`src/rtl/truth_table_sweeper.sv`:
```
// Truth-table sweeper: walks every input combination of a combinational DUT,
// holds each for HOLD cycles, then scores the DUT output against EXPECTED.
module truth_table_sweeper #(
    parameter int                    N_IN     = 4,
    parameter int                    HOLD     = 100,
    parameter logic [(2**N_IN)-1:0]  EXPECTED = '0
) (
    input  logic            clk,
    input  logic            rst,
    input  logic            start,
    input  logic            abort,
    input  logic            dut_q,
    output logic [N_IN-1:0] stim,
    output logic            busy,
    output logic            done,
    output logic            pass,
    output logic [N_IN:0]   err_count,
    output logic [N_IN-1:0] first_err_idx,
    output logic            mismatch
);

    typedef enum logic [1:0] {
        IDLE = 2'd0,
        RUN  = 2'd1,
        DONE = 2'd2
    } state_t;

    localparam logic [15:0]     HOLD_LAST = 16'(HOLD - 1);
    localparam logic [N_IN-1:0] STIM_LAST = {N_IN{1'b1}};
    localparam logic [N_IN-1:0] STIM_ONE  = N_IN'(1'b1);
    localparam logic [N_IN:0]   ERR_ONE   = (N_IN + 1)'(1'b1);

    state_t          state_r, state_next_s;
    logic [N_IN-1:0] stim_r, stim_next_s;
    logic [15:0]     hold_cnt_r, hold_next_s;
    logic [N_IN:0]   err_count_r, err_next_s, err_inc_s;
    logic [N_IN-1:0] first_err_idx_r, first_idx_next_s;
    logic            first_seen_r, first_seen_next_s;
    logic            pass_r, pass_next_s;
    logic            done_r, done_next_s;
    logic            mismatch_r, mismatch_next_s;
    logic            busy_r;
    logic            sample_bad_s;

    // Next-state and datapath decode; abort wins over a coincident compare.
    always_comb begin
        state_next_s      = state_r;
        stim_next_s       = stim_r;
        hold_next_s       = hold_cnt_r;
        err_next_s        = err_count_r;
        first_idx_next_s  = first_err_idx_r;
        first_seen_next_s = first_seen_r;
        pass_next_s       = pass_r;
        done_next_s       = 1'b0;
        mismatch_next_s   = 1'b0;
        sample_bad_s      = (dut_q != EXPECTED[stim_r]);
        err_inc_s         = sample_bad_s ? (err_count_r + ERR_ONE) : err_count_r;

        case (state_r)
            IDLE: begin
                if (start) begin
                    state_next_s      = RUN;
                    stim_next_s       = '0;
                    hold_next_s       = 16'd0;
                    err_next_s        = '0;
                    first_idx_next_s  = '0;
                    first_seen_next_s = 1'b0;
                    pass_next_s       = 1'b0;
                end else begin
                    state_next_s = IDLE;
                end
            end
            RUN: begin
                if (abort) begin
                    state_next_s = IDLE;
                end else if (hold_cnt_r == HOLD_LAST) begin
                    err_next_s      = err_inc_s;
                    mismatch_next_s = sample_bad_s;
                    if (sample_bad_s && !first_seen_r) begin
                        first_idx_next_s  = stim_r;
                        first_seen_next_s = 1'b1;
                    end else begin
                        first_idx_next_s  = first_err_idx_r;
                    end
                    // Last combination keeps stim so the final index stays visible.
                    if (stim_r != STIM_LAST) begin
                        stim_next_s = stim_r + STIM_ONE;
                        hold_next_s = 16'd0;
                    end else begin
                        state_next_s = DONE;
                        done_next_s  = 1'b1;
                        pass_next_s  = (err_inc_s == '0);
                    end
                end else begin
                    hold_next_s = hold_cnt_r + 16'd1;
                end
            end
            DONE: begin
                state_next_s = IDLE;
            end
            default: begin
                state_next_s = IDLE;
            end
        endcase
    end

    // State and output registers with synchronous reset taking priority.
    always_ff @(posedge clk) begin
        if (rst) begin
            state_r         <= IDLE;
            stim_r          <= '0;
            hold_cnt_r      <= 16'd0;
            err_count_r     <= '0;
            first_err_idx_r <= '0;
            first_seen_r    <= 1'b0;
            pass_r          <= 1'b0;
            done_r          <= 1'b0;
            mismatch_r      <= 1'b0;
            busy_r          <= 1'b0;
        end else begin
            state_r         <= state_next_s;
            stim_r          <= stim_next_s;
            hold_cnt_r      <= hold_next_s;
            err_count_r     <= err_next_s;
            first_err_idx_r <= first_idx_next_s;
            first_seen_r    <= first_seen_next_s;
            pass_r          <= pass_next_s;
            done_r          <= done_next_s;
            mismatch_r      <= mismatch_next_s;
            busy_r          <= (state_next_s == RUN);
        end
    end

    assign stim          = stim_r;
    assign busy          = busy_r;
    assign done          = done_r;
    assign pass          = pass_r;
    assign err_count     = err_count_r;
    assign first_err_idx = first_err_idx_r;
    assign mismatch      = mismatch_r;

endmodule
```
`config.mk`:
```
export PLATFORM = ihp-sg13g2
export DESIGN_NAME = truth_table_sweeper
export DESIGN_NICKNAME = d
export VERILOG_FILES = /design/src/rtl/truth_table_sweeper.sv
export SDC_FILE = /design/constraint.sdc
export NUM_CORES = 1
export LEC_CHECK = 0
export BUFFER_PORTS_ARGS = -buffer_cell sg13g2_buf_2
export CAP_MARGIN = 20
export CORE_ASPECT_RATIO = 0.6
export CORE_MARGIN = 20
export CORE_UTILIZATION = 40
export DETAILED_ROUTE_END_ITERATION = 10
export RECOVER_POWER = 100
export SLEW_MARGIN = 20
export SYNTH_ARGS = -nofsm -noshare
export SYNTH_HDL_FRONTEND = slang
export SYNTH_SLANG_ARGS = --single-unit
```
`constraint.sdc`:
```
create_clock -name clk -period 3.4 [get_ports clk]
set_clock_uncertainty 0.2 [all_clocks]
set_input_delay 0.17 -clock clk [delete_from_list [all_inputs] [get_ports clk]]
set_output_delay 0.17 -clock clk [all_outputs]
set_load 0.02 [all_outputs]
```
==> summary.txt, run 1 <==
status: finished, final reports clean
Worst setup EP type: flip-flop
clk slew on worst S/H paths: 0.04 ns
total wire length: 7.24 mm
CTS Buffer Depth: 2
f_max: 519 MHz
post-synthesis compound-gate area fraction: 11.8%
P&R area growth vs syn: 15.9%
drt wl/cell: 24.8 um
CP max FO: 8
post-CTS setup buffers: 0
core area: 8260 um2
TAP cells: 0
VDD IR max: 3.11 mV
final max-slew violation count: 0
Sink Count: 35
drt drc: 0
Detail Route Antenna Nets: 0
H-tree levels: 3
sequential-to-total area share from yosys stat: 48.3%
#FFs+latches synth: 35
count of input and output buffers: 21
Crit path required time: 3.31 ns
Final TNS setup: 0 ns
DP HPWL: 5.56 mm
Final WS setup: 1.47 ns
XOR/XNOR Fraction of Synth Area: 2.04%
Die Y-Extent: 113 um
unrepaired setup endpoints after global routing: false
via count: 1,801
initial antenna violation count: 0
synth unique cells: 28
full die area: 18,300 um2
Ys Warns: 1
Layout fillers: 505
WHS: 0.0589 ns
global-route wire length before repair: 11.7 mm
mux cell area share after synthesis: 2.04%
pins over their fanout limit: 0
vias per inst: 6.17
vias in the first global route: 1,836
1st-pass router iterations: 4
Hold Vio Cnt, Final: 0
crit share post-route: 56.6%
Hold Buf Count CTS: 1
post-synthesis instance area: 3550 um2
worst-margin pin slew: 0.414 ns
cell count after placement: 277
pin count of the biggest net entering global routing: 9
Mean Syn Cell Area: 16.0 um2
Min-Delay Path Class: input port to flip-flop
Startpoint Class: flip-flop
commonest non-fill, non-tap cells in the layout: 35 x dfrbpq_1, 35 x tiehi, 26 x buf_1
largest family of logic cells by synthesized area: simple AND/OR/NAND/NOR gates
placer congestion estimate: 0.472
Crit Path Class: flip-flop to flip-flop
Mapped Cells: 222
Place WS: 1.50 ns
number of top-level pins: 22
Clock Latency Late Sink: 0.23 ns
CTS buffer count: 9
Die X-Extent: 162 um
Tmin final: 1.93 ns
simple logic cell fraction of the synthesized area: 31.8%
Worst EP arrival: 1.84 ns
antenna diode count: 0
drt first-iter violations: 85
Static Leak: 268 nW
pwr dens: 194 nW/um2
nets: 294
# rows: 18
Initial Util: 43.0%
Overflow after GRT: 0
layout cell share with drive strength beyond 1: 5.14%
Post-Layout Cell Count: 292
GRT Total Usage: 5.77%
Slew HR: 83.5%
Final Setup Violations: 0
Util after Layout: 49.8%
Max Cap Viol: 0
Clock Tree Root: buf_4
CTS tree: done
post-CTS sizing: 0
==> report_power, final <==
group	total, mW	switching [mW]	internal [mW]
Sequential	0.561	0.00224	0.559
Combinational	0.0363	0.0276	0.00867
Clock	0.202	0.100	0.101
==> flip-flops by register name, summed over array words and instances, names as in the netlist <==
name	flops
done	1
hold_cnt_r	16
first_seen_r	1
state_r	1
pass	1
busy	1
stim	4
first_err_idx	4
err_count	5
mismatch	1
==> per-layer routing <==
layer	wire, um	global-route usage [%]	vias up
Metal5	0	0	-
Metal3	3800	10.6	39
Metal4	173	0	0
Metal2	3260	12.7	817
Metal1	-	-	945
==> critical path, stage by stage, from the launching register on <==
cell      delay (ns)
dfrbpq_1        0.27
nand4_1         0.32
a21oi_1         0.35
a22oi_1         0.36
nand4_1         0.14
mux2_1          0.18
==> cell usage after synthesis, drive strengths merged <==
library cell / instances / share of area [%]
tiehi: 1 / 0.20
or3: 1 / 0.36
a21o: 3 / 1.1
nand2b: 3 / 0.77
or2: 1 / 0.26
mux2: 4 / 2.0
a22oi: 3 / 0.92
nand3: 20 / 5.1
nor2: 16 / 3.3
nor4: 8 / 3.4
nand4: 16 / 4.9
o21ai: 9 / 2.3
nand2: 23 / 4.7
a221oi: 6 / 2.5
nand3b: 4 / 1.4
xnor2: 5 / 2.0
and4: 4 / 1.6
buf: 9 / 1.9
and2: 4 / 1.0
nor3: 6 / 1.5
inv: 12 / 1.8
nor2b: 1 / 0.26
and3: 1 / 0.36
a21oi: 20 / 5.1
dfrbpq: 35 / 48
or4: 7 / 2.9
==> per-stage QoR <==
| stage | instance area (um2) | total power [mW] |
|---|---|---|
| 6_report | 4120 | 0.799 |
| 5_1_grt | 4120 | 0.825 |
| 4_1_cts | 4160 | 0.802 |
| 3_5_place_dp | 3990 | 0.603 |
| 3_3_place_gp | 3990 | 0.603 |
| 2_1_floorplan | 3800 | 0.591 |
==> worst paths after layout <==
kind | start | end | slack, ns | depth (start not counted)
min reg2reg | first_err_idx[3] | first_err_idx[3] | 0.10 | 2
min | rst | stim[3] | 0.06 | 4
max reg2reg | stim[0] | hold_cnt_r[3] | 1.47 | 5
max | stim[0] | hold_cnt_r[3] | 1.47 | 5
==> logic make-up after synthesis <==
kind of cell / after synthesis
AND/OR/NAND/NOR: 115
XOR/XNOR: 5
other: 1
AO/OA/AOI/OAI: 41
buffers and inverters: 21
multiplexers: 4
flip-flops: 35
==> layout make-up <==
type / instances / area (um2) / share of cell area, %
sequential: 35 / 1710 / 41.6
multi-input combinational: 165 / 1690 / 40.9
tie: 35 / 254 / 6.17
timing repair buffer: 31 / 241 / 5.86
clock buffer: 9 / 131 / 3.17
inverter: 12 / 65.3 / 1.59
clock inverter: 5 / 27.2 / 0.661
Note: power is estimated with default switching activity, not from simulation.
==> run 2, diff against run 1 <==
--- a/config.mk
+++ b/config.mk
@@ -5,6 +5,7 @@
 export SDC_FILE = /design/constraint.sdc
 export NUM_CORES = 1
 export LEC_CHECK = 0
+export ABC_AREA = 1
 export BUFFER_PORTS_ARGS = -buffer_cell sg13g2_buf_2
 export CAP_MARGIN = 20
 export CORE_ASPECT_RATIO = 0.6
==> constraint.sdc (replaced) <==
create_clock -name clk -period 1.5 [get_ports clk]
set_clock_uncertainty 0.2 [all_clocks]
set_input_delay 0.075 -clock clk [delete_from_list [all_inputs] [get_ports clk]]
set_output_delay 0.075 -clock clk [all_outputs]
set_load 0.02 [all_outputs]
==> run 2 against run 1 <==
Synthesized cell count fell by 0.45%. Clock-buffer cell count did not move. Combinational power grew to 3.4 times the previous value. Flip-flop and latch count unchanged. Largest power group unchanged. Setup slack got worse by 1.4 ns. Synthesized area fell by 7.0%.
==> summary.txt, run 2 <==
status: finished, final reports clean (unchanged)
FF-to-FF End: hold_cnt_r[6] (was hold_cnt_r[3])
Critical Path Slowest Stage Cell: dfrbpq_1 (was a22oi_1)
RR Startpoint: hold_cnt_r[4] (was stim[0])
GRT Metal3 Usage: 10.6% (about the same)
top post-synthesis cells by area: dfrbpq_1 52%, a21oi_1 7.7%, nand2_1 7.3% (was dfrbpq_1 48%, a21oi_1 5.1%, nand3_1 5.1%)
Mapped Cells: 221 (was 222)
routing usage on Metal2: 10.1% (was 12.7%)
Initial Util: 43.9% (was 43.0%)
CTS tree: done (unchanged)
DP HPWL: 4.80 mm (was 5.56 mm)
Min-Delay Path Class: flip-flop to flip-flop (was input port to flip-flop)
commonest non-fill, non-tap cells in the layout: 35 x tiehi, 35 x buf_1, 31 x dfrbpq_1 (was 35 x dfrbpq_1, 35 x tiehi, 26 x buf_1)
total power: 1.86 mW (was 799 uW)
Reg power frac: 68.9% (was 70.2%)
placer congestion estimate: 0.477 (was 0.472)
busiest grt layer: Metal3 (was Metal2)
CTS Buffer Depth: 2 (unchanged)
sequential-to-total area share from yosys stat: 51.9% (was 48.3%)
Final Setup Violations: 0 (unchanged)
vias per inst: 5.26 (was 6.17)
#FFs+latches synth: 35 (unchanged)
XOR/XNOR Fraction of Synth Area: 1.32% (was 2.04%)
Hold EP: first_seen_r (was stim[3])
global-route wire length before repair: 10.1 mm (was 11.7 mm)
H-tree levels: 3 (unchanged)
Crit Path Class: flip-flop to flip-flop (unchanged)
simple logic cell fraction of the synthesized area: 27.3% (was 31.8%)
clk slew on worst S/H paths: 0.04 ns (about the same)
1st-pass router iterations: 4 (unchanged)
hold path start: first_seen_r (was rst)
Startpoint Class: flip-flop (unchanged)
Hold Vio Cnt, Final: 0 (unchanged)
Synth area leader: dfrbpq_1 (unchanged)
hold path cells: 2 (was 4)
TAP cells: 0 (unchanged)
synth unique cells: 27 (was 28)
Psw: 314 uW (was 130 uW)
number of top-level pins: 22 (unchanged)
Worst EP arrival: 1.34 ns (was 1.84 ns)
Power Internal: 1.55 mW (was 669 uW)
P&R area growth vs syn: 24.8% (was 15.9%)
WHS: 0.0888 ns (was 0.0589 ns)
R2R cell count: 10 (was 5)
count of input and output buffers: 21 (unchanged)
final max-slew violation count: 0 (unchanged)
Top reg by flops: hold_cnt_r (unchanged)
mux cell area share after synthesis: 0% (was 2.04%)
Clock Latency Late Sink: 0.23 ns (about the same)
GRT Metal4 Usage: 0% (unchanged)
antenna diode count: 0 (unchanged)
Crit path required time: 1.39 ns (was 3.31 ns)
Detail Route Antenna Nets: 0 (unchanged)
unrepaired setup endpoints after global routing: true (was false)
combinational share of power: 6.6% (was 4.5%)
Max Cap Viol: 0 (unchanged)
pwr dens: 452 nW/um2 (was 194 nW/um2)
drt wl/cell: 20.1 um (was 24.8 um)
Slew HR: 91.1% (was 83.5%)
Die Y-Extent: 110 um (was 113 um)
setup slack, reg-to-reg: 0.05 ns (was 1.47 ns)
Overflow after GRT: 0 (unchanged)
layout cell share with drive strength beyond 1: 13.8% (was 5.14%)
Mean Syn Cell Area: 14.9 um2 (was 16.0 um2)
GRT Total Usage: 5.20% (was 5.77%)
post-synthesis instance area: 3300 um2 (was 3550 um2)
post-synthesis compound-gate area fraction: 13.2% (was 11.8%)
via count: 1,636 (was 1,801)
max incr delay on CP: 0.21 ns (was 0.36 ns)
VDD IR max: 6.72 mV (was 3.11 mV)
drt first-iter violations: 68 (was 85)
Ys Warns: 1 (unchanged)
Synth top cells by count: 35 x dfrbpq_1, 33 x nand2_1, 28 x a21oi_1 (was 35 x dfrbpq_1, 23 x nand2_1, 20 x a21oi_1, 20 x nand3_1)
full die area: 17,400 um2 (was 18,300 um2)
f_max: 690 MHz (was 519 MHz)
max FFs per register: 16 (unchanged)
nets: 313 (was 294)
worst path cell trace: nor2_1 -> nand3_1 -> nor2_2 -> nand3_1 -> nand2_2 -> nand2_2 -> buf_1 -> inv_4 -> nor2_1 -> nor3_1 (was nand4_1 -> a21oi_1 -> a22oi_1 -> nand4_1 -> mux2_1)
largest family of logic cells by synthesized area: simple AND/OR/NAND/NOR gates (unchanged)
Clock Tree Root: buf_4 (unchanged)
Clk pwr share: 24.6% (was 25.2%)
core area: 7530 um2 (was 8260 um2)
crit share post-route: 96.6% (was 56.6%)
Post-synth top flop: dfrbpq_1 (unchanged)
pin count of the biggest net entering global routing: 9 (unchanged)
switch share: 16.9% (was 16.3%)
DR WL Metal4: 76 um (was 173 um)
vias in the first global route: 1,756 (was 1,836)
total wire length: 6.25 mm (was 7.24 mm)
Synth top area share: 51.9% (was 48.3%)
wire length on Metal2: 2.76 mm (was 3.26 mm)
worst-margin pin slew: 0.224 ns (was 0.414 ns)
initial antenna violation count: 0 (unchanged)
Die X-Extent: 157 um (was 162 um)
Tmin final: 1.45 ns (was 1.93 ns)
drt drc: 0 (unchanged)
Sink Count: 35 (unchanged)
Worst setup EP type: flip-flop (unchanged)
top-count cell post-synth: dfrbpq_1 (unchanged)
CTS buffer count: 9 (unchanged)
pins over their fanout limit: 0 (unchanged)
# rows: 17 (was 18)
Metal3 routed WL: 3.41 mm (was 3.80 mm)
CP max FO: 7 (was 8)
Static Leak: 223 nW (was 268 nW)
-- run 2: cell count changes after synthesis, sizes merged, moves of 6 or more --
cell,delta
a221oi,-6
nand2,+14
or4,-7
nand3,-7
inv,+18
buf,-6
nand4,-11
a21oi,+9
-- run 2: area by class of cell --
cell class | count | area (um2)
Tie cell | 35 | 254
Timing Repair Buffer | 45 | 401
Clock inverter | 5 | 27.2
Multi-Input combinational cell | 152 | 1400
Inverter | 30 | 181
Clock buffer | 9 | 131
Fill cell | 461 | 3410
Sequential cell | 35 | 1720
-- run 2: worst max-delay path by stage --
stage | start | to | slack, ns | cells after the start
global route | hold_cnt_r[4] | hold_cnt_r[6] | -0.05 | 10
CTS | hold_cnt_r[6] | err_count[0] | 0.03 | 9
detailed placement | hold_cnt_r[0] | pass | 0.003 | 10
finish | hold_cnt_r[4] | hold_cnt_r[6] | 0.05 | 10
global placement | hold_cnt_r[0] | pass | 0.02 | 10
floorplan | stim[1] | hold_cnt_r[2] | 0.11 | 9
-- run 2: power by group through the flow --
stage,Sequential [mW],Combinational [mW],Clock [mW]
floorplan,1.30,0.0641,0
global placement,1.30,0.102,0
detailed placement,1.30,0.103,0
CTS,1.28,0.109,0.473
global route,1.28,0.136,0.513
finish,1.28,0.122,0.457
-- run 2: metrics by stage --
stage / util, % / std cells / setup TNS [ns] / worst slack (ns) / cell area [um2]
after floorplan: - / 255 / 0 / 0.110 / 3550
after global placement: 50.7 / 287 / 0 / 0.0197 / 3810
after detailed placement: 50.7 / 287 / 0 / 0.00256 / 3810
after CTS: 53.5 / 305 / 0 / 0.0283 / 4030
after global routing: 54.7 / 311 / -0.251 / -0.0481 / 4120
final: 54.7 / 311 / 0 / 0.0514 / 4120
-- run 2: logic make-up (layout without fill, tap and decap cells) --
group	after synthesis	in the layout
AND/OR/NAND/NOR	103	103
AO/OA/AOI/OAI	46	46
flip-flops	35	35
buffers and inverters	33	89
XOR/XNOR	3	3
other	1	35
-- run 2: metal layers --
metal,up-vias,share of wire (%)
Metal3,17,55
Metal1,899,-
Metal4,0,1.2
Metal5,-,0
Metal2,720,44
-- run 2: critical path: cells and delay by family (launching register included) --
family	cells	cell delay [ns]
buffers and inverters	2	0.17
DFF	1	0.21
and+or+nand+nor	8	0.72
-- run 2: what timing repair did --
action                                  CTS  global route
endpoints found under the setup margin    2            28
pin swaps                                 0             5
hold endpoints to repair                 18             0
resized for setup                         2            18
hold buffers                              3             0
setup buffers                             1             6
==> run 3, diff against run 2 <==
==> constraint.sdc (replaced) <==
create_clock -name clk -period 1.33 [get_ports clk]
set_clock_uncertainty 0.2 [all_clocks]
set_input_delay 0.0665 -clock clk [delete_from_list [all_inputs] [get_ports clk]]
set_output_delay 0.0665 -clock clk [all_outputs]
set_load 0.02 [all_outputs]
==> run 3 against run 2 <==
The run now ends with setup timing unresolved. Setup slack got worse by 0.14 ns. Clock-buffer cell count unchanged. Power increased by 15%. Clock power increased by 13%. Sequential power increased by 13%. Combinational power increased by 42%. Via count increased by 8.8%. Flip-flop and latch count unchanged. Non-clock buffer count increased by 45. Final area increased by 13%.
==> summary.txt, run 3 (synthesized netlist as in run 2, its figures left out) <==
CP max FO: 5 (was 7)
clk slew on worst S/H paths: 0.04 ns (about the same)
Overflow after GRT: 0 (unchanged)
Tmin final: 1.42 ns (was 1.45 ns)
Clk pwr share: 24.2% (was 24.6%)
max incr delay on CP: 0.20 ns (was 0.21 ns)
Hold Vio Cnt, Final: 0 (unchanged)
Slew HR: 90.3% (was 91.1%)
Static Leak: 198 nW (was 223 nW)
H-tree levels: 3 (unchanged)
Startpoint Class: flip-flop (unchanged)
Initial Util: 43.9% (unchanged)
Final WS setup: -0.0861 ns (was 0.0514 ns)
total wire length: 6.89 mm (was 6.25 mm)
Final Setup Violations: 31 (was 0)
max FFs per register: 16 (unchanged)
initial antenna violation count: 0 (unchanged)
Die Y-Extent: 110 um (unchanged)
drt first-iter violations: 83 (was 68)
combinational share of power: 8.1% (was 6.6%)
pin count of the biggest net entering global routing: 9 (unchanged)
antenna diode count: 0 (unchanged)
vias in the first global route: 1,911 (was 1,756)
DP HPWL: 5.29 mm (was 4.80 mm)
Final TNS setup: -1.19 ns (was 0 ns)
switch share: 17.4% (was 16.9%)
most common cell after layout, fill and taps aside: buf_1
nets: 358 (was 313)
P&R area growth vs syn: 40.5% (was 24.8%)
cell count after placement: 326 (was 287)
final max-slew violation count: 0 (unchanged)
placer congestion estimate: 0.469 (was 0.477)
GRT Total Usage: 5.57% (was 5.20%)
global-route wire length before repair: 10.9 mm (was 10.1 mm)
# rows: 17 (unchanged)
Power Internal: 1.77 mW (was 1.55 mW)
TAP cells: 0 (unchanged)
register area: 1730 um2 (was 1720 um2)
Crit Path Class: flip-flop to flip-flop (unchanged)
DR WL Metal4: 79 um (was 76 um)
commonest non-fill, non-tap cells in the layout: 75 x buf_1, 35 x tiehi, 26 x inv_1 (was 35 x tiehi, 35 x buf_1, 31 x dfrbpq_1)
Worst EP arrival: 1.32 ns (was 1.34 ns)
Clock Latency Late Sink: 0.22 ns (was 0.23 ns)
status: complete, but fails checks (was finished, final reports clean)
wire length on Metal2: 3.18 mm (was 2.76 mm)
drt wl/cell: 19.4 um (was 20.1 um)
Min-Delay Path Class: flip-flop to flip-flop (unchanged)
pwr dens: 460 nW/um2 (was 452 nW/um2)
area of the multi-input gates: 1560 um2 (was 1400 um2)
Top reg by flops: hold_cnt_r (unchanged)
Post-Layout Cell Count: 356 (was 311)
via count: 1,780 (was 1,636)
failing checks: setup timing
Sink Count: 35 (unchanged)
Crit path required time: 1.23 ns (was 1.39 ns)
Critical Path Slowest Stage Cell: dfrbpq_2 (was dfrbpq_1)
full die area: 17,400 um2 (unchanged)
Layout fillers: 429 (was 461)
Clock Tree Root: buf_4 (unchanged)
layout cell share with drive strength beyond 1: 24.4% (was 13.8%)
Metal3 routed WL: 3.64 mm (was 3.41 mm)
CTS buffer count: 9 (unchanged)
CTS tree: done (unchanged)
core area: 7530 um2 (unchanged)
Detail Route Antenna Nets: 0 (unchanged)
pins over their fanout limit: 0 (unchanged)
vias per inst: 5.00 (was 5.26)
f_max: 706 MHz (was 690 MHz)
CTS Buffer Depth: 2 (unchanged)
drt drc: 0 (unchanged)
count of input and output buffers: 21 (unchanged)
worst path cell trace: nand2_2 -> inv_2 -> nand3b_1 -> nor2_2 -> nand3_1 -> nand2_2 -> nand2_2 -> buf_2 -> nand2_2 -> inv_2 -> a21oi_1 -> nor3_2 (was nor2_1 -> nand3_1 -> nor2_2 -> nand3_1 -> nand2_2 -> nand2_2 -> buf_1 -> inv_4 -> nor2_1 -> nor3_1)
unrepaired setup endpoints after global routing: true (unchanged)
Reg power frac: 67.7% (was 68.9%)
Worst setup EP type: flip-flop (unchanged)
VDD IR max: 18.6 mV (was 6.72 mV)
WHS: 0.0948 ns (was 0.0888 ns)
number of top-level pins: 22 (unchanged)
crit share post-route: 106% (was 96.6%)
1st-pass router iterations: 4 (unchanged)
Psw: 371 uW (was 314 uW)
total power: 2.14 mW (was 1.86 mW)
most used cell, CP: nand2_2
Max Cap Viol: 0 (unchanged)
Die X-Extent: 157 um (unchanged)
worst-margin pin slew: 0.244 ns (was 0.224 ns)
[run 3: changes by cell type in the layout (fill, tap and decap cells not counted), moves of 7 or more]
cell,before,now
a21oi_2,1,10
dfrbpq_2,4,11
dfrbpq_1,31,24
buf_1,35,75
a21oi_1,28,19
[run 3: routing by layer]
metal | vias up | GRT usage [%] | share of wire [%]
Metal1 | 991 | - | -
Metal2 | 777 | 11.0 | 46
Metal3 | 12 | 11.2 | 53
Metal4 | 0 | 0 | 1.1
Metal5 | - | 0 | 0
[run 3: path summary, 6_finish.rpt]
kind            startpoint       endpoint  slack, ns  depth (start not counted)
min reg2reg   first_seen_r   first_seen_r       0.09                          2
max reg2reg  hold_cnt_r[6]  hold_cnt_r[3]      -0.09                         12
max          hold_cnt_r[6]  hold_cnt_r[3]      -0.09                         12
min           first_seen_r   first_seen_r       0.09                          2
[run 3: cell type report]
type / count / share of cell area, %
inverter: 30 / 4.11
timing repair buffer: 90 / 16.1
sequential: 35 / 37.4
multi-input combinational: 152 / 33.6
clock buffer: 9 / 2.82
clock inverter: 5 / 0.587
tie: 35 / 5.48
[run 3: critical path, delay by kind of cell (launching register included)]
family                 cells  cell delay, ns
buffers and inverters      3            0.20
AOI/OAI and AO/OA          1            0.10
and+or+nand+nor            8            0.60
DFF                        1            0.20
[run 3: what timing repair did]
item / in CTS / in global routing
setup buffers: 10 / 5
hold buffers: 3 / 0
gates resized for setup: 18 / 42
endpoints found under the setup margin: 32 / 32
hold endpoints to repair: 14 / 0
pin swaps: 10 / 16
[run 3: power groups by stage]
stage | clock, mW | sequential (mW) | combinational [mW]
global placement | 0 | 1.46 | 0.132
finish | 0.517 | 1.45 | 0.173
CTS | 0.532 | 1.45 | 0.151
detailed placement | 0 | 1.46 | 0.133
floorplan | 0 | 1.47 | 0.0721
global route | 0.579 | 1.45 | 0.190
[run 3: stage by stage]
stage / setup slack (ns) / cell area, um2 / utilization [%]
2_1_floorplan: -0.00578 / 3560 / -
4_1_cts: -0.0668 / 4440 / 59.0
6_report: -0.0861 / 4640 / 61.6
3_3_place_gp: -0.0424 / 4110 / 54.6
3_5_place_dp: -0.0821 / 4110 / 54.6
5_1_grt: -0.183 / 4640 / 61.6
